### src/rtl/trng_key_fetch.sv
// TRNG key fetcher: reads key words from a TRNG data register over OBI whenever the
// TRNG signals availability, and buffers them in a small FIFO for a key consumer.
// Optional build macro TRNG_FETCH_HEALTH_EN enables a repetition health check that
// drops a returned word equal to the previous one and pulses repeat_err_o.
module trng_key_fetch #(
  parameter logic [31:0] DATA_ADDR     = 32'h0000_0000,
  parameter int unsigned FIFO_DEPTH    = 4,
  parameter int unsigned SETTLE_CYCLES = 2
) (
  input  logic                          clk_i,
  input  logic                          rst_i,
  input  logic                          enable_i,
  input  logic                          trng_intr_i,
  output logic                          req_o,
  output logic [31:0]                   addr_o,
  output logic                          we_o,
  output logic [3:0]                    be_o,
  output logic [31:0]                   wdata_o,
  input  logic                          gnt_i,
  input  logic                          rvalid_i,
  input  logic [31:0]                   rdata_i,
  output logic [31:0]                   key_o,
  output logic                          key_valid_o,
  input  logic                          key_ready_i,
  output logic [$clog2(FIFO_DEPTH):0]   level_o,
  output logic                          repeat_err_o
);

  localparam int unsigned AW = $clog2(FIFO_DEPTH);
  localparam int unsigned LW = AW + 1;

  typedef enum logic [1:0] {StIdle, StReq, StWaitRsp, StSettle} state_e;

  state_e          state_q, state_d;
  logic [3:0]      cnt_q, cnt_d;
  logic [LW-1:0]   level_q, level_d;
  logic [AW-1:0]   wptr_q, rptr_q;
  logic [31:0]     mem_q [FIFO_DEPTH];
  logic            rsp_fire, repeat_hit, push, pop;

  // Read-only bus: the request attributes never change.
  assign addr_o  = DATA_ADDR;
  assign we_o    = 1'b0;
  assign be_o    = 4'hF;
  assign wdata_o = 32'h0;

  assign rsp_fire    = (state_q == StWaitRsp) && rvalid_i;
  assign push        = rsp_fire && !repeat_hit;
  assign key_valid_o = (level_q != '0);
  assign pop         = key_valid_o && key_ready_i;
  assign level_o     = level_q;
  // Gate the head word so key_o reads zero whenever the buffer is empty.
  assign key_o       = key_valid_o ? mem_q[rptr_q] : 32'h0;

`ifdef TRNG_FETCH_HEALTH_EN
  logic [31:0] last_q;
  logic        last_valid_q;
  logic        repeat_err_q;

  assign repeat_hit   = rsp_fire && last_valid_q && (rdata_i == last_q);
  assign repeat_err_o = repeat_err_q;

  // Remember the last returned word and register the repeat pulse.
  always_ff @(posedge clk_i or posedge rst_i) begin
    if (rst_i) begin
      last_q       <= 32'h0;
      last_valid_q <= 1'b0;
      repeat_err_q <= 1'b0;
    end else begin
      repeat_err_q <= repeat_hit;
      if (rsp_fire) begin
        last_q       <= rdata_i;
        last_valid_q <= 1'b1;
      end
    end
  end
`else
  assign repeat_hit   = 1'b0;
  assign repeat_err_o = 1'b0;
`endif

  // FSM state and settle counter registers.
  always_ff @(posedge clk_i or posedge rst_i) begin
    if (rst_i) begin
      state_q <= StIdle;
      cnt_q   <= 4'd0;
    end else begin
      state_q <= state_d;
      cnt_q   <= cnt_d;
    end
  end

  // Next-state logic; a slot is reserved on leaving IDLE, so a push never overflows.
  always_comb begin
    state_d = state_q;
    cnt_d   = cnt_q;
    req_o   = 1'b0;
    unique case (state_q)
      StIdle: begin
        if (enable_i && trng_intr_i && (level_q < LW'(FIFO_DEPTH))) state_d = StReq;
      end
      StReq: begin
        req_o = 1'b1;
        // A grant in the same cycle as enable dropping still commits the transfer.
        if (gnt_i) state_d = StWaitRsp;
        else if (!enable_i) state_d = StIdle;
      end
      StWaitRsp: begin
        if (rvalid_i) begin
          state_d = StSettle;
          cnt_d   = 4'd0;
        end
      end
      StSettle: begin
        if (cnt_q == 4'(SETTLE_CYCLES - 1)) state_d = StIdle;
        else cnt_d = 4'(cnt_q + 4'd1);
      end
      default: state_d = StIdle;
    endcase
  end

  // Occupancy update from push/pop.
  always_comb begin
    level_d = level_q;
    unique case ({push, pop})
      2'b10:   level_d = LW'(level_q + 1'b1);
      2'b01:   level_d = LW'(level_q - 1'b1);
      default: level_d = level_q;
    endcase
  end

  // FIFO pointers and occupancy; pointers wrap naturally at the power-of-two depth.
  always_ff @(posedge clk_i or posedge rst_i) begin
    if (rst_i) begin
      wptr_q  <= '0;
      rptr_q  <= '0;
      level_q <= '0;
    end else begin
      level_q <= level_d;
      if (push) wptr_q <= AW'(wptr_q + 1'b1);
      if (pop)  rptr_q <= AW'(rptr_q + 1'b1);
    end
  end

  // FIFO storage; contents need no reset since key_o is gated by occupancy.
  always_ff @(posedge clk_i) begin
    if (push) mem_q[wptr_q] <= rdata_i;
  end

endmodule

### config.mk
export PLATFORM = asap7
export DESIGN_NAME = trng_key_fetch
export DESIGN_NICKNAME = d
export VERILOG_FILES = /design/src/rtl/trng_key_fetch.sv
export SDC_FILE = /design/constraint.sdc
export NUM_CORES = 1
export LEC_CHECK = 0
export ABC_CLOCK_PERIOD_IN_PS = 190
export BUFFER_PORTS_ARGS = -buffer_cell BUFx4_ASAP7_75t_R
export CORE_MARGIN = 1
export CORE_UTILIZATION = 51
export CORNER = BC
export DETAILED_ROUTE_END_ITERATION = 10
export PLACE_DENSITY_LB_ADDON = 0.05
export SLEW_MARGIN = 40
export SYNTH_ARGS = -nofsm -noshare
export SYNTH_HDL_FRONTEND = slang
export SYNTH_SLANG_ARGS = --single-unit
### constraint.sdc
# times in ps, capacitances in fF
create_clock -name clk_i -period 190 [get_ports clk_i]
set_clock_uncertainty 20 [all_clocks]
set_input_delay 28.5 -clock clk_i [delete_from_list [all_inputs] [get_ports clk_i]]
set_output_delay 28.5 -clock clk_i [all_outputs]
set_load 10 [all_outputs]
Word-level counts from Yosys, hierarchy flattened. Memories as Yosys holds them, arrays and structs flattened. Index checks and enable logic that the tools add are counted.

Add/subtract/negate cells: 5. Magnitude comparators: 1. Equality and inequality tests: 11. Multiplexer cells: 14. Reductions and logical operators: 10.

Operators with widths (number): $mux W32 (1); $mux W2 (5); $mux W4 (2); $ne A2 B2 Y1 const B (4); $pmux W2 S4 (1); $pmux W4 S2 (1); $eq A2 B2 Y1 const B (3); $pmux W3 S2 (1); $add A2 B1 Y2 const B (2); $add A4 B1 Y4 const B (1); $eq A2 B1 Y1 const B (2); $eq A4 B1 Y1 const B (1); $logic_and A1 B1 Y1 (4); $reduce_and A4 Y1 (1); $reduce_bool A2 Y1 (2); $add A3 B1 Y3 const B (1); $lt A3 B3 Y1 const B (1); $mux W1 (3); $ne A3 B3 Y1 const B (1); $reduce_and A3 Y1 (1); $reduce_bool A3 Y1 (1); $sub A3 B1 Y3 const B (1); $logic_not A2 Y1 (1).

Bits in registers: 13. Bits in writable memories: 128. Input bits: 39. Output and inout bits: 107. Logic and storage cells: 47. Memories: 1.

Memory list: mem_q (words 4, width 32, rd ports 1, clocked after memory_dff 0, wr ports 1, line 38) `logic [31:0] mem_q [FIFO_DEPTH];`.

Logic depth before layout (Yosys ltp). Gate-level depths: netlist of the first run.

Depth after elaboration: 4. Gate-level depth with buffers: 6. Gate-level depth less buffers: 4.

Worst setup path before layout of the first run. Ideal clock, no wire load.

Kind: reg-to-output. Start: register level_q[1] (netlist: level_o[1]). End: output key_o[22]. Arrival: 160.5 ps. Data required time: 141.5 ps. Slack: -19.0 ps. Stages on the path, launching flop included: 4. Path buffers: 1. Cells stage by stage: DFFASRHQNx1 NAND3x1 BUFx2 OA21x2.

Longest elaborated chain between the ends: 2.

RTL lines: start: declaration (line 36) `logic [LW-1:0] level_q, level_d;`; start signal: assignment (line 139) `level_q <= level_d;`; $reduce_bool A3 Y1 (line 49) `assign key_valid_o = (level_q != '0);`; net key_valid_o (line 23) `output logic key_valid_o,`; $mux W32 (line 53) `assign key_o = key_valid_o ? mem_q[rptr_q] : 32'h0;`; end: declaration (line 22) `output logic [31:0] key_o,`.

The timed path passes the listed nets, and every way through them passes these cells.

Worst setup path after layout of the first run.
Start: register rptr_q[0]. End: output key_o[1].

Longest elaborated chain between the ends: 2.

RTL lines: start: declaration (line 37) `logic [AW-1:0] wptr_q, rptr_q;`; start signal: assignment (line 141) `if (pop) rptr_q <= AW'(rptr_q + 1'b1);`; $mem_v2 Z4 W32; $mux W32 (line 53).

Every way passes these cells.

==> results of run 1 <==
==> cell families after synthesis <==
group | count (synthesis) | share of synthesized area [%]
compound gates | 239 | 23.52
other cells | 2 | 0.08455
buf+inv | 201 | 14.97
flops | 141 | 40.84
simple gates | 220 | 19.18
xor+xnor | 9 | 1.409
==> critical path, delay by kind of cell, from the launching register on <==
| kind | cells | cell delay [ps] |
|---|---|---|
| AO/OA/AOI/OAI | 2 | 42 |
| buffers and inverters | 3 | 67 |
| flip-flops | 1 | 46 |
| AND/OR/NAND/NOR | 1 | 7 |
==> final timing paths <==
check                        startpoint      endpoint  slack, ps  depth (start not counted)
max in group asynchronous         rst_i    state_q[0]        127                          6
setup reg to reg             state_q[1]  mem_q[3][15]        -18                          7
hold / removal              rdata_i[21]  mem_q[2][21]          4                          5
min in group asynchronous         rst_i      cnt_q[3]          7                          6
hold reg to reg            mem_q[1][25]  mem_q[1][25]         26                          2
setup / recovery              rptr_q[0]      key_o[1]        -89                          6
==> area by class of cell <==
type | instances | area share, %
Clock inverter | 8 | 0.5431
Multi-Input combinational cell | 469 | 36.40
Sequential cell | 141 | 30.27
Tap cell | 104 | 2.173
Tie cell | 83 | 2.601
Timing Repair Buffer | 285 | 21.75
Inverter | 76 | 2.475
Clock buffer | 24 | 3.792
==> per-layer routing <==
layer	share of wire (%)	routed length, um	track usage [%]	up-vias
M4	8.3	192	3.048	104
M7	0	0	0	-
M2	36	840	19.53	4039
M1	-	-	-	3014
M5	3.7	85	3.273	0
M3	52	1190	19.41	414
M6	0	0	0	0
==> registers in the layout, summed over array words and instances, names as in the netlist <==
register / count
state_q: 2
wptr_q: 2
rptr_q: 2
cnt_q: 4
level_o: 3
mem_q: 128
==> cells in the final DEF (no fill, tap or decap), drive strengths merged, types with 5 or more instances in the layout <==
master | synthesis | layout
AO21 | 134 | 134
AND4 | 4 | 5
XNOR2 | 7 | 7
INV | 76 | 84
OA211 | 65 | 65
TIEHI | 1 | 17
TIELO | 1 | 66
OA21 | 37 | 37
DFFHQN | 128 | 128
NOR2 | 133 | 133
DFFASRHQN | 13 | 13
NAND2 | 69 | 69
BUF | 125 | 309
==> report_power, final <==
group          switching, W  leakage [nW]  internal, W
Sequential         0.000611          20.8      0.00221
Clock              0.000489          5.71     0.000819
Combinational       0.00256          65.2      0.00273
Total               0.00366          91.7      0.00576
==> per-stage QoR <==
stage / cells / TNS, ps / util [%] / setup WS, ps / total power [W]
after floorplan: 893 / -63.63 / - / -2.945 / 0.006572
after global placement: 993 / -616.3 / 55.83 / -22.22 / 0.007331
after detailed placement: 993 / -651.4 / 55.83 / -23.32 / 0.007368
after CTS: 1149 / -2909 / 64.40 / -88.69 / 0.008984
after global routing: 1190 / -4401 / 70.01 / -97.13 / 0.009679
final: 1190 / -3792 / 70.01 / -89.31 / 0.009422
==> what timing repair did <==
item,4_1_cts,5_1_grt
hold endpoints to repair,149,1
setup buffers,11,19
resized for setup,57,145
pin swaps,9,11
setup endpoints to repair,46,159
hold buffers,110,1
gates cloned,3,21
==> results by group, run 1 <==
Clock network
  • Clk slew on worst S/H paths: 13 ps
  • Number of H-tree levels: 4
  • Worst-case clock buffer depth: 2
  • Clock Latency Late Sink: 62 ps
  • Clk sink count: 141
  • Root Driver: BUFx4
  • TritonCTS buffer count: 17
  • CTS tree: built

Logic synthesis
  • Count leader, synth: NOR2x1
  • Async set-reset flop share out of synthesis: 9.220%
  • Synthesized area per cell: roughly 0.13 sq um
  • Netlist Area Pre-Place: 103.5 sq um
  • Yosys cell types: 35
  • Synth area leader: DFFHQNx1
  • Seq/Total Area, Yosys: 40.84%
  • Synth Flop Type: DFFHQNx1
  • Synth top area share: 36.08%
  • Synth area leaders: DFFHQNx1 36%, NOR2x1 11%, OA211x2 7.3%
  • Synthesis Warnings: 1
  • Most instantiated cells after synthesis: 132 x NOR2x1, 128 x DFFHQNx1, 91 x BUFx2, 79 x AO21x1, 75 x INVx1
  • Flops & latches, synth: about 140
  • Cell count after synthesis: 812

Timing
  • Slew Limit Fails: 0
  • Slew at the pin closest to its max-slew limit: 46.19 ps
  • RSZ-0062 raised after global routing: yes
  • FMAX: 3580 MHz
  • Normalized max-slew margin: 85.57%
  • Final period demand of the worst path: ~280 ps
  • Hold Vio Cnt, Final: 0
  • Worst Slack Setup Final: -89.31 ps
  • Hold slack: between 3 and 4 ps
  • Setup violations, final: ~160
  • Period utilisation layout: 147.0%

Die
  • Die area: 263.8 sq um
  • Io pins: 146
  • Initial core utilization: 51.89%
  • Die width: 16.24 um
  • Placement Rows: 52
  • Core ar.: roughly 200 sq um
  • Die Ht: 16.24 um

Setup path
  • WP data arrival: 231 ps
  • CP Max Fanout: 15
  • Cell breakdown of the critical path: BUFx6f, BUFx6f, NAND2x1, OA211x2, OA21x2, BUFx4
  • Crit path launch type: register
  • CP Class: register to output pin
  • Crit. End Element: output pin
  • CP max stage cell: DFFASRHQNx1
  • Crit-path most repeated cell: BUFx6f
  • Critical path's largest stage delay: 46 ps
  • CP Data Required Time: 142 ps

Hold path
  • Hold Crit Class: input port to register

Routing
  • Detailed Route WL: 2308 um
  • Vias: 7571
  • Drt first-iter violations: 143
  • Number of remaining DRC errors: 0
  • Pre-antenna DRT Iters: 4
  • Post-DRT Antenna Nets: 0
  • Wire per inst: 1.939 um
  • Via-to-Cell Ratio: 6.362

Flow run
  • Max Cap Viol: 0

Cells and area
  • Multi-input gate area: 50.81 sq um
  • Share of cells above drive strength 1: 53.41%
  • Area grow syn2layout: 34.92%
  • Fin area: 139.6 sq um
  • Filler cells: roughly 1100
  • # nets final: about 1100
  • Diodes inserted: 0
  • Seq. cell area: 42.25 sq um

Pwr
  • Pwr/cell area: 67500 nW/um^2
  • VDD IR max: 0.02061 V
  • Leak: 91.74 nW

Status
  • Outcome: finished with violations
  • Failing checks: setup timing

Global routing
  • First-pass GRT wire length: 3222 um
  • Grt ovf: 0
  • Largest net degree at the start of global routing: 33
  • Global-route total usage across every layer: 9.304%
  • Vias in the first global route: ~7000

Place
  • GPL Wtd Cong: between 0.5 and 0.6
  • I/O Buffers: 75
  • Placed Area: 111.3 sq um
  • Detailed placement HPWL: between 1000 and 1500 um
Power figures use the tool's default switching activity.
==> inputs of run 2 (changes only) <==
--- a/config.mk
+++ b/config.mk
@@ -7,8 +7,11 @@
 export LEC_CHECK = 0
 export ABC_CLOCK_PERIOD_IN_PS = 190
 export BUFFER_PORTS_ARGS = -buffer_cell BUFx4_ASAP7_75t_R
+export CELL_PAD_IN_SITES_DETAIL_PLACEMENT = 1
+export CELL_PAD_IN_SITES_GLOBAL_PLACEMENT = 1
+export CORE_ASPECT_RATIO = 0.7
 export CORE_MARGIN = 1
-export CORE_UTILIZATION = 51
+export CORE_UTILIZATION = 40
 export CORNER = BC
 export DETAILED_ROUTE_END_ITERATION = 10
 export PLACE_DENSITY_LB_ADDON = 0.05
==> run 2 against run 1 <==
Sequential share of layout area fell by 0.75 points. Global-route usage fell by 0.55 points. Core utilization fell by 14 points. Design area rose by 2.5%. Non-clock buffer count rose by 4. The flow still finishes with violations (setup timing). Highest routed layer unchanged. Count of clock-buffer cells in the layout rose by 6. Setup slack improved by 1.8 ps. Final cell count fell by 0.25%. First-iteration DRC count rose by 5.6%. Register-to-register slack improved by 2 ps. Via count rose by 0.26%. Wire length rose by 10%.
==> results by group, run 2 (same netlist as run 1, synthesis figures left out) <==
Setup path
  • Buf/Inv on CP: 3
  • Delay-heaviest family, CP: buffers and inverters
  • CP Class: register to output pin
  • Cell breakdown of the critical path: BUFx6f, BUFx12f, NAND2x1, OA211x2, OA21x2, BUFx4f
  • CP Max Fanout: 10
  • WP data arrival: 229 ps
  • Critical path's largest stage delay: 48 ps
  • CP max stage cell: DFFASRHQNx1
  • Crit. End Element: output pin
  • Crit path launch type: register
  • CP Data Required Time: 142 ps

Cells and area
  • Largest register FFs: 128
  • Fin util: 56.44%
  • # nets final: 1115
  • Share of cells above drive strength 1: 54.45%
  • Non-filler instance count after layout: 1187
  • Area grow syn2layout: 38.35%
  • Most common cell after layout, fill and taps aside: DFFHQNx1
  • Diodes inserted: 0
  • Largest register by flop count: mem_q
  • Most frequent cells in the layout: 128 x DFFHQNx1, 115 x BUFx2, 89 x NOR2x2, 79 x AO21x1, 70 x INVx1

Routing
  • Number of remaining DRC errors: 0
  • Pre-antenna DRT Iters: 3
  • Post-DRT Antenna Nets: 0
  • Drt first-iter violations: 151
  • Detailed Route WL: 2543 um
  • Via-to-Cell Ratio: 6.395
  • Wire per inst: 2.142 um
  • Vias: about 7600

Global routing
  • Grt ovf: 0
  • Global-route total usage across every layer: 8.754%
  • First-pass GRT wire length: around 3700 um
  • Largest net degree at the start of global routing: 33
  • Vias in the first global route: 7469

Clock network
  • Root Driver: BUFx4
  • Worst-case clock buffer depth: 2
  • TritonCTS buffer count: 17
  • CTS tree: built
  • Clk slew on worst S/H paths: approximately 12 ps
  • Clk sink count: 141
  • Clock Latency Late Sink: 62 ps
  • Number of H-tree levels: 4

Status
  • Failing checks: setup timing
  • Outcome: finished with violations

Die
  • Die Ht: 15.46 um
  • Die width: 21.22 um
  • Io pins: 146
  • Die area: 328.0 sq um
  • Placement Rows: 49
  • Core ar.: 253.6 sq um
  • Initial core utilization: between 40% and 50%

Timing
  • RSZ-0062 raised after global routing: yes
  • Slew Limit Fails: 0
  • FMAX: 3603 MHz
  • Normalized max-slew margin: 85.62%
  • Final period demand of the worst path: 277.5 ps
  • Hold Vio Cnt, Final: 0
  • Setup TNS: -3679 ps
  • Setup violations, final: 137
  • Slew at the pin closest to its max-slew limit: 46.01 ps
  • Period utilisation layout: 146.1%
  • Worst Slack Setup Final: -87.52 ps

Place
  • Detailed placement HPWL: 1487 um
  • Placed cell count: about 990
  • Post-place setup slack: -22.76 ps
  • GPL Wtd Cong: 0.5225
  • I/O Buffers: 75

Pwr
  • Total power: 0.009650 W
  • VDD IR max: around 0.013 V
  • Pwr/cell area: about 67000 nW/um^2
  • Leak: 96.69 nW

Flow run
  • Max Cap Viol: 0

Hold path
  • Hold Crit Class: input port to register
run 2: timing repair:
| action | 4_1_cts | 5_1_grt |
|---|---|---|
| gates cloned | 5 | 19 |
| hold buffers | 112 | 0 |
| gates resized for setup | 79 | 196 |
| endpoints found under the hold margin | 151 | 0 |
| pin swaps | 5 | 10 |
| setup endpoints to repair | 66 | 169 |
| setup buffers | 14 | 25 |
run 2: power breakdown:
group | internal [W] | total, W | switching, W | leakage (nW)
registers | 0.00221 | 0.00284 | 0.000629 | 20.8
logic | 0.00296 | 0.00561 | 0.00264 | 70.9
clock network | 0.000754 | 0.00120 | 0.000449 | 4.97
run 2: layout make-up:
type	count	area, sq um
Clock buffer	30	5.293
Clock inverter	2	0.1458
Fill cell	1709	110.5
Inverter	76	3.485
Multi-Input combinational cell	468	51.28
Sequential cell	141	42.25
Tap cell	98	2.858
Tie cell	83	3.630
Timing Repair Buffer	289	34.19
run 2: path summary, 6_finish.rpt:
| check | endpoint | depth (start not counted) | from | slack, ps |
|---|---|---|---|---|
| max in group asynchronous | wptr_q[1] | 6 | rst_i | 126 |
| worst min register to register | mem_q[1][25] | 2 | mem_q[1][25] | 27 |
| worst min-delay path | mem_q[2][5] | 5 | rdata_i[5] | 4 |
| worst max register to register | mem_q[2][25] | 7 | state_q[1] | -16 |
| min in group asynchronous | cnt_q[3] | 6 | rst_i | 9 |
| worst max-delay path | key_o[18] | 6 | rptr_q[0] | -88 |
run 2: routing by layer:
| layer | vias up | GRT usage, % | routed length, um |
|---|---|---|---|
| M1 | 3017 | - | - |
| M4 | 101 | 2.641 | 149 |
| M3 | 308 | 16.99 | 1198 |
| M6 | 0 | 0 | 0 |
| M7 | - | 0 | 0 |
| M2 | 4165 | 20.36 | 1106 |
| M5 | 0 | 2.754 | 88 |
run 2: stage by stage:
step | cell area, sq um | hold WS (ps)
finish | 143.1 | 4.430
global route | 143.1 | 1.402
detailed placement | 111.3 | 25.91
CTS | 129.6 | 1.483
floorplan | 107.5 | 11.05
global placement | 111.3 | 26.41
run 2: tightest hold or removal path: cells and delay by family:
| family | cells | cell delay, ps |
|---|---|---|
| buffers and inverters | 4 | 54 |
| AOI/OAI and AO/OA | 1 | 15 |
